### src/rtl/eth_pcs_rx_block_lock.sv
// 10GBASE-R receive block-lock controller: hunts for 64/66 alignment by slipping
// the gearbox on bad sync headers, then holds lock until too many headers go bad.
module eth_pcs_rx_block_lock #(
  parameter int SH_VAL_TH   = 64,
  parameter int SH_INVAL_TH = 16,
  parameter int SLIP_WAIT   = 2,
  parameter int W_SYNC      = 2
) (
  input  logic              i_clk,
  input  logic              i_rst_n,
  input  logic              i_signal_ok,
  input  logic              i_hdr_valid,
  input  logic [W_SYNC-1:0] i_sync_hdr,
  output logic              o_slip,
  output logic              o_block_lock,
  output logic              o_lock_lost,
  output logic [1:0]        o_dbg_state
);

  // Handshake: i_hdr_valid is a one-cycle strobe with no back-pressure; a header
  // is consumed on every clock edge where i_hdr_valid=1. o_slip is a request
  // pulse the gearbox must act on; there is no acknowledge.

  localparam int SH_W  = $clog2(SH_VAL_TH) + 1;
  localparam int INV_W = $clog2(SH_INVAL_TH) + 1;
  localparam int WT_W  = 4;

  localparam logic [SH_W-1:0]  SH_MAX   = SH_W'(SH_VAL_TH);
  localparam logic [INV_W-1:0] INV_MAX  = INV_W'(SH_INVAL_TH);
  localparam logic [WT_W-1:0]  WAIT_MAX = WT_W'(SLIP_WAIT);

  typedef enum logic [1:0] {
    ST_LOCK_INIT = 2'd0,
    ST_TEST_SH   = 2'd1,
    ST_SLIP_WAIT = 2'd2
  } state_e;

  state_e             state_q, state_d;
  logic [SH_W-1:0]    sh_cnt_q, sh_cnt_d, sh_nxt;
  logic [INV_W-1:0]   inv_cnt_q, inv_cnt_d, inv_nxt;
  logic [WT_W-1:0]    wait_cnt_q, wait_cnt_d, wait_nxt;
  logic               slip_q, slip_d;
  logic               lock_q, lock_d;
  logic               lost_q, lost_d;
  logic               hdr_ok;

  assign hdr_ok = (i_sync_hdr == W_SYNC'(1)) || (i_sync_hdr == W_SYNC'(2));

  always_ff @(posedge i_clk) begin
    if (!i_rst_n) begin
      state_q    <= ST_LOCK_INIT;
      sh_cnt_q   <= '0;
      inv_cnt_q  <= '0;
      wait_cnt_q <= '0;
      slip_q     <= 1'b0;
      lock_q     <= 1'b0;
      lost_q     <= 1'b0;
    end else begin
      state_q    <= state_d;
      sh_cnt_q   <= sh_cnt_d;
      inv_cnt_q  <= inv_cnt_d;
      wait_cnt_q <= wait_cnt_d;
      slip_q     <= slip_d;
      lock_q     <= lock_d;
      lost_q     <= lost_d;
    end
  end

  always_comb begin
    state_d    = state_q;
    sh_cnt_d   = sh_cnt_q;
    inv_cnt_d  = inv_cnt_q;
    wait_cnt_d = wait_cnt_q;
    slip_d     = 1'b0;
    lock_d     = lock_q;
    lost_d     = 1'b0;
    sh_nxt     = sh_cnt_q + SH_W'(1);
    inv_nxt    = inv_cnt_q + (hdr_ok ? INV_W'(0) : INV_W'(1));
    wait_nxt   = wait_cnt_q + WT_W'(1);

    if (!i_signal_ok) begin
      state_d    = ST_LOCK_INIT;
      sh_cnt_d   = '0;
      inv_cnt_d  = '0;
      wait_cnt_d = '0;
      lock_d     = 1'b0;
      lost_d     = lock_q;
    end else begin
      case (state_q)
        ST_LOCK_INIT: begin
          state_d    = ST_TEST_SH;
          sh_cnt_d   = '0;
          inv_cnt_d  = '0;
          wait_cnt_d = '0;
        end

        ST_TEST_SH: begin
          if (i_hdr_valid) begin
            if (!lock_q) begin
              if (!hdr_ok) begin
                slip_d    = 1'b1;
                sh_cnt_d  = '0;
                inv_cnt_d = '0;
                state_d   = ST_SLIP_WAIT;
              end else if (sh_nxt == SH_MAX) begin
                lock_d    = 1'b1;
                sh_cnt_d  = '0;
                inv_cnt_d = '0;
              end else begin
                sh_cnt_d = sh_nxt;
              end
            end else begin
              // Loss of lock wins over a window that closes on the same header.
              if (inv_nxt == INV_MAX) begin
                lock_d    = 1'b0;
                lost_d    = 1'b1;
                slip_d    = 1'b1;
                sh_cnt_d  = '0;
                inv_cnt_d = '0;
                state_d   = ST_SLIP_WAIT;
              end else if (sh_nxt == SH_MAX) begin
                sh_cnt_d  = '0;
                inv_cnt_d = '0;
              end else begin
                sh_cnt_d  = sh_nxt;
                inv_cnt_d = inv_nxt;
              end
            end
          end
        end

        ST_SLIP_WAIT: begin
          // Exactly SLIP_WAIT strobes are discarded while the gearbox realigns.
          if (WAIT_MAX == '0) begin
            state_d    = ST_TEST_SH;
            wait_cnt_d = '0;
          end else if (i_hdr_valid) begin
            if (wait_nxt == WAIT_MAX) begin
              state_d    = ST_TEST_SH;
              wait_cnt_d = '0;
            end else begin
              wait_cnt_d = wait_nxt;
            end
          end
        end

        default: begin
          state_d    = ST_LOCK_INIT;
          sh_cnt_d   = '0;
          inv_cnt_d  = '0;
          wait_cnt_d = '0;
          lock_d     = 1'b0;
        end
      endcase
    end
  end

  assign o_slip       = slip_q;
  assign o_block_lock = lock_q;
  assign o_lock_lost  = lost_q;
  assign o_dbg_state  = state_q;

endmodule

### config.mk
export PLATFORM = ihp-sg13g2
export DESIGN_NAME = eth_pcs_rx_block_lock
export DESIGN_NICKNAME = d
export VERILOG_FILES = /design/src/rtl/eth_pcs_rx_block_lock.sv
export SDC_FILE = /design/constraint.sdc
export NUM_CORES = 1
export LEC_CHECK = 0
export BUFFER_PORTS_ARGS = -buffer_cell sg13g2_buf_2
export CAP_MARGIN = 25
export CORE_MARGIN = 17
export CORE_UTILIZATION = 40
export CTS_BUF_LIST = sg13g2_buf_8
export CTS_CLUSTER_DIAMETER = 30
export DETAILED_ROUTE_END_ITERATION = 16
export PLACE_DENSITY = 0.56
export SYNTH_ARGS = -nofsm -noshare
export SYNTH_HDL_FRONTEND = slang
export SYNTH_SLANG_ARGS = --single-unit
### constraint.sdc
create_clock -name i_clk -period 2.5 [get_ports i_clk]
set_input_delay 0 -clock i_clk [delete_from_list [all_inputs] [get_ports i_clk]]
set_output_delay 0 -clock i_clk [all_outputs]
set_load 0.1 [all_outputs]
==> impl_metrics.toml, run 1 <==
[power]
vdd_ir_drop_max_mv = 0.856
p_leak_nw = 182
power_uw = 744
power-per-cell-area_nw_per_um2 = 277

[timing]
hold_violations = 0
worstMarginPinSlew_ns = 0.495
min_period_ns = 1.39
setup_viol = 0
relSlewSlack_pct = 80.2
fmax_ghz = 0.722
rsz0062_at_grt = "false"
drv_fanout = 0
slew_violations = 0
post-route-period-util_pct = 55.4
fin_worst_skew_ns = 0.00187
fin_setup_tns_ns = 0
fin_ws_ns = 1.11

[die]
die_x_um = 110
die_area_sq_um = 12100
well_tap_count = 0
fp.dieH_um = 110
ios = 11
core_area_sq_um = 5450
start_util_pct = 42.6
row_count = 19

[min_path]
min_path_type = "in2reg"
holdPathEnd = "o_lock_lost"
whs_path_depth = 2
min_from = "i_rst_n"

[global_routing]
grt_start_max_net_pins = 9
antenna_found_initial = 0
grt_pass1_wl_mm = 6.60
grt_pass1_vias = 1144
gr-total-overflow = 0
grt_use_total_pct = 4.85

[detailed_routing]
route.detailed.drc = 0
vias_per_cell = 6.01
finalWirelength_mm = 3.88
wl_per_cell_um = 19.3
ant_nets = 0
initialDrtViolationCount = 54
firstDrtPassIters = 4
num_vias = 1209

[final_layout]
nets = 206
fillerInstances = 326
seq_area_sq_um = 1030
layout-drive-gt1-share_pct = 7.46
num_antenna_cells = 0
layout.cells.non_filler = 201
area_delta_synth_final_pct = 15.6
multi_input_area_sq_um = 1190
final_design_area_no_fill_sq_um = 2690

[setup_path]
timing.rr.start = "o_dbg_state[1]"
critPathMaxFanout = 7
crit_type = "reg2reg"
cp_slowest_stage_delay_ns = 0.26
crit_path_frequent_cell = "buf_1"
cp-startpoint = "o_dbg_state[1]"
worstPathRequired_ns = 2.51
arrival_ns = 1.40
cp_cell_sequence = "buf_1 > nand2b_1 > o21ai_1 > buf_1 > buf_1 > nand2_1 > a21oi_1"
cp-start-kind = "flip-flop"
rrSetupSlack_ns = 1.11
worstRegToRegCells = 7
r2r-end = "sh_cnt_q[0]"
end_kind = "flip-flop"
crit_path_top_delay_cell = "o21ai_1"

[cts]
htreeDepth = 2
cts_resized = 0
cts_tree = "built"
clk_pin_slew_worst_paths_ns = 0.03
clock_sinks = 21
cts_hold_buf = 0
clk_latency_ns = 0.14
clock_tree.buffer_depth = 2
post-cts-setup-buffers = 0
cts-root-buf = "buf_8"
numCtsBuffers = 5

[synthesis]
synthTopCellsByCount = "dfrbpq_1 (21), nand2_1 (17), o21ai_1 (16)"
yosys_most_used_dff = "dfrbpq_1"
ys_warn_count = 1
yosysTopAreaCellShare_pct = 44.3
synth_area_sq_um = 2320
synth_cell_type_count = 27
yosys_register_bits = 21
seq_area_frac_synth_pct = 44.3
syn_inst = 162
synth.most_common_cell = "dfrbpq_1"
yosysTopAreaCell = "dfrbpq_1"
synth.avg_cell_area_sq_um = 14.3
synth_top_cells_by_area = "dfrbpq_1 (44%), o21ai_1 (6.3%), nand2_1 (5.3%)"

[placement]
io_buffers = 10
place_hpwl_mm = 2.97
place_ws_ns = 1.14
place_inst = 193
gp_congestion = 0.436
post_dp_cell_area_sq_um = 2550

[run_status]
status = "complete, no violations"

[job]
maxCapViolCount = 0
-- how the worst max path moves through the flow --
stage                             end  cells past startpoint
after floorplan           sh_cnt_q[0]                      8
after global placement    sh_cnt_q[0]                      6
after detailed placement  sh_cnt_q[0]                      7
after CTS                 sh_cnt_q[0]                      7
after global routing      sh_cnt_q[2]                      7
final                     sh_cnt_q[0]                      7
-- cells by family (layout without fill, tap and decap cells) --
| group | Yosys count | count (layout) | synth area share, % |
|---|---|---|---|
| buffers and inverters | 13 | 32 | 4.22 |
| AO/OA/AOI/OAI | 37 | 37 | 15.5 |
| AND/OR/NAND/NOR | 86 | 86 | 33.1 |
| flip-flops | 21 | 21 | 44.3 |
| other | 1 | 21 | 0.313 |
| XOR/XNOR | 4 | 4 | 2.50 |
-- metrics by stage --
stage / util (%) / hold WS, ns
floorplan: - / 0.0955
global placement: 46.8 / 0.173
detailed placement: 46.8 / 0.177
CTS: 49.3 / 0.0226
global route: 49.3 / 0.0288
finish: 49.3 / 0.0278
-- metal layers --
metal	part of all wire [%]	wire length [um]	global-route usage (%)	vias up
Metal5	0	0	0	-
Metal4	2.0	76	0	0
Metal3	43	1660	7.72	24
Metal1	-	-	-	646
Metal2	55	2140	12.3	539
-- layout by cell type, fill, tap and decap left out, drive strengths merged, types with 4 or more instances in the layout --
cell and count:
inv 9, o21ai 16, tiehi 21, buf 23
nand2 17, a22oi 4, dfrbpq 21, nor3 13
nand3 13, a21oi 13, and2 5, or2 4
nand4 6, nor2 12, nand2b 4
-- worst max-delay path: cells and delay by family, from the launching register on --
family                 cells  cell delay [ns]
flip-flops                 1             0.18
buffers and inverters      3             0.50
AND/OR/NAND/NOR            2             0.24
AO/OA/AOI/OAI              2             0.34
-- cell type report --
class,instances,area share (%)
multi-input cells,127,44.3
tie cells,21,5.68
flip-flops and latches,21,38.3
inverters,6,1.22
clock inverters,3,0.608
repair buffers,18,5.54
clock buffers,5,4.39
-- state kept, by name, summed over array words and instances (netlist names) --
name,count
wait_cnt_q,4
o_lock_lost,1
o_slip,1
inv_cnt_q,5
o_dbg_state,2
o_block_lock,1
sh_cnt_q,7
-- report_power, final --
group / internal (mW) / total [mW] / switching, mW
combinational: 0.0120 / 0.0449 / 0.0329
sequential: 0.457 / 0.458 / 0.00109
clock: 0.151 / 0.241 / 0.0901
Note: power is estimated with default switching activity, not from simulation.
==> run 2, diff against run 1 <==
--- a/config.mk
+++ b/config.mk
@@ -12,7 +12,7 @@
 export CTS_BUF_LIST = sg13g2_buf_8
 export CTS_CLUSTER_DIAMETER = 30
 export DETAILED_ROUTE_END_ITERATION = 16
-export PLACE_DENSITY = 0.56
+export PLACE_DENSITY = 0.58
 export SYNTH_ARGS = -nofsm -noshare
 export SYNTH_HDL_FRONTEND = slang
 export SYNTH_SLANG_ARGS = --single-unit
==> constraint.sdc (replaced) <==
create_clock -name i_clk -period 1.2 [get_ports i_clk]
set_input_delay 0 -clock i_clk [delete_from_list [all_inputs] [get_ports i_clk]]
set_output_delay 0 -clock i_clk [all_outputs]
set_load 0.1 [all_outputs]
==> run 2 against run 1 <==
Effect of this change: sequential power is 110% higher; power is 110% higher; critical path depth is 2 lower; via count is 1.7% higher; first-iteration DRC count is 33% higher; register-to-register slack worse by 1.1 ns; die area stayed put; clock power is 100% higher; largest cell class unchanged.
==> impl_metrics.toml, run 2 (same netlist as run 1, synthesis figures left out) <==
[power]
power_mw = 1.55
vdd_ir_drop_max_mv = 4.51
power-per-cell-area_nw_per_um2 = 554
p_leak_nw = 173

[detailed_routing]
route.detailed.drc = 0
num_vias = 1229
ant_nets = 0
finalWirelength_mm = 4.05
vias_per_cell = 5.82
initialDrtViolationCount = 72
firstDrtPassIters = 4
wl_per_cell_um = 19.2

[global_routing]
gr-total-overflow = 0
grt_pass1_wl_mm = 6.59
grt_use_total_pct = 4.84
grt_start_max_net_pins = 9
antenna_found_initial = 0
grt_pass1_vias = 1159

[placement]
place_hpwl_mm = 3.15
gp_congestion = 0.436
place_inst = 201
io_buffers = 10
post_dp_cell_area_sq_um = 2610

[final_layout]
final_cell_mix = "tiehi (21), dfrbpq_1 (19), nand2_1 (17), o21ai_1 (16)"
area_delta_synth_final_pct = 20.3
layout-drive-gt1-share_pct = 11.8
multi_input_area_sq_um = 1210
layout_commonest_cell = "tiehi"
top_regs = "sh_cnt_q: 7 flops, inv_cnt_q: 5 flops, wait_cnt_q: 4 flops"
layout.cells.non_filler = 211
num_antenna_cells = 0
nets = 216
top_register = "sh_cnt_q"
seq_area_sq_um = 1030
fillerInstances = 335
final_design_area_no_fill_sq_um = 2790
largest_reg_flops = 7
fin_util_pct = 51.3

[cts]
clock_tree.buffer_depth = 2
htreeDepth = 2
cts-root-buf = "buf_8"
cts_tree = "built"
numCtsBuffers = 5
clk_pin_slew_worst_paths_ns = 0.03
clk_latency_ns = 0.14
clock_sinks = 21

[timing]
slew_violations = 0
drv_fanout = 0
hold_slack_ns = 0.0304
min_period_ns = 1.15
fmax_ghz = 0.870
relSlewSlack_pct = 89.1
setup_viol = 0
hold_violations = 0
post-route-period-util_pct = 95.8
fin_worst_skew_ns = 0.00179
rsz0062_at_grt = "true"
worstMarginPinSlew_ns = 0.273

[setup_path]
crit_type = "reg2reg"
crit_path_frequent_cell = "and3_1"
cp-start-kind = "flip-flop"
cp_slowest_stage_delay_ns = 0.25
crit_path_top_delay_cell = "nor4_1"
worstRegToRegCells = 5
critPathMaxFanout = 6
arrival_ns = 1.17
worstPathRequired_ns = 1.23
rrSetupSlack_ns = 0.05
cp_cell_sequence = "nand2_1 > nor4_1 > or3_1 > and3_1 > and3_1"
end_kind = "flip-flop"

[die]
die_area_sq_um = 12100
fp.dieH_um = 110
core_area_sq_um = 5450
ios = 11
well_tap_count = 0
die_x_um = 110
start_util_pct = 42.6
row_count = 19

[min_path]
min_path_type = "in2reg"
whs_path_depth = 2

[job]
maxCapViolCount = 0

[run_status]
status = "complete, no violations"
## run 2: cell types whose count changed in the layout (fill, tap and decap cells not counted), moves of 2 or more
cell      previous run  this run
nor3_2               0         3
dfrbpq_1            21        19
nor3_1              13        10
buf_2               10        14
dfrbpq_2             0         2
buf_1                8        14
## run 2: repair_timing
action,CTS,global route
hold buffers,0,0
endpoints found under the setup margin,0,14
setup buffers,0,2
gates resized for setup,0,7
## run 2: power by group
| part | switching, mW | internal, mW |
|---|---|---|
| sequential | 0.00307 | 0.953 |
| combinational | 0.0683 | 0.0303 |
| clock | 0.179 | 0.314 |
## run 2: stage by stage
stage / worst slack (ns) / setup TNS, ns
2_1_floorplan: -0.0315 / -0.127
3_3_place_gp: 0.0568 / 0
3_5_place_dp: 0.0300 / 0
4_1_cts: 0.0181 / 0
5_1_grt: -0.0220 / -0.0757
6_report: 0.0506 / 0
## run 2: path summary, 6_finish.rpt
check               startpoint     endpoint
setup reg to reg  inv_cnt_q[1]       o_slip
hold / removal         i_rst_n  o_lock_lost
setup / recovery  inv_cnt_q[1]       o_slip
hold reg to reg    sh_cnt_q[6]  sh_cnt_q[6]
## run 2: per-layer routing
| layer | part of all wire (%) | routed length, um | GRT usage (%) | up-vias |
|---|---|---|---|---|
| Metal1 | - | - | - | 667 |
| Metal2 | 55 | 2240 | 13.2 | 523 |
| Metal5 | 0 | 0 | 0 | - |
| Metal3 | 40 | 1630 | 7.01 | 39 |
| Metal4 | 4.3 | 173 | 0 | 0 |
## run 2: area by class of cell
class                           count  share of cell area [%]
Timing Repair Buffer               28                    8.18
Multi-Input combinational cell    127                    43.4
Sequential cell                    21                    36.9
Clock buffer                        5                    4.22
Tie cell                           21                    5.45
Inverter                            6                    1.17
Clock inverter                      3                   0.584
## run 2: worst max-delay path: cells and delay by family, from the launching register on
kind	cells	cell delay (ns)
flip-flops	1	0.23
AND/OR/NAND/NOR	5	0.81
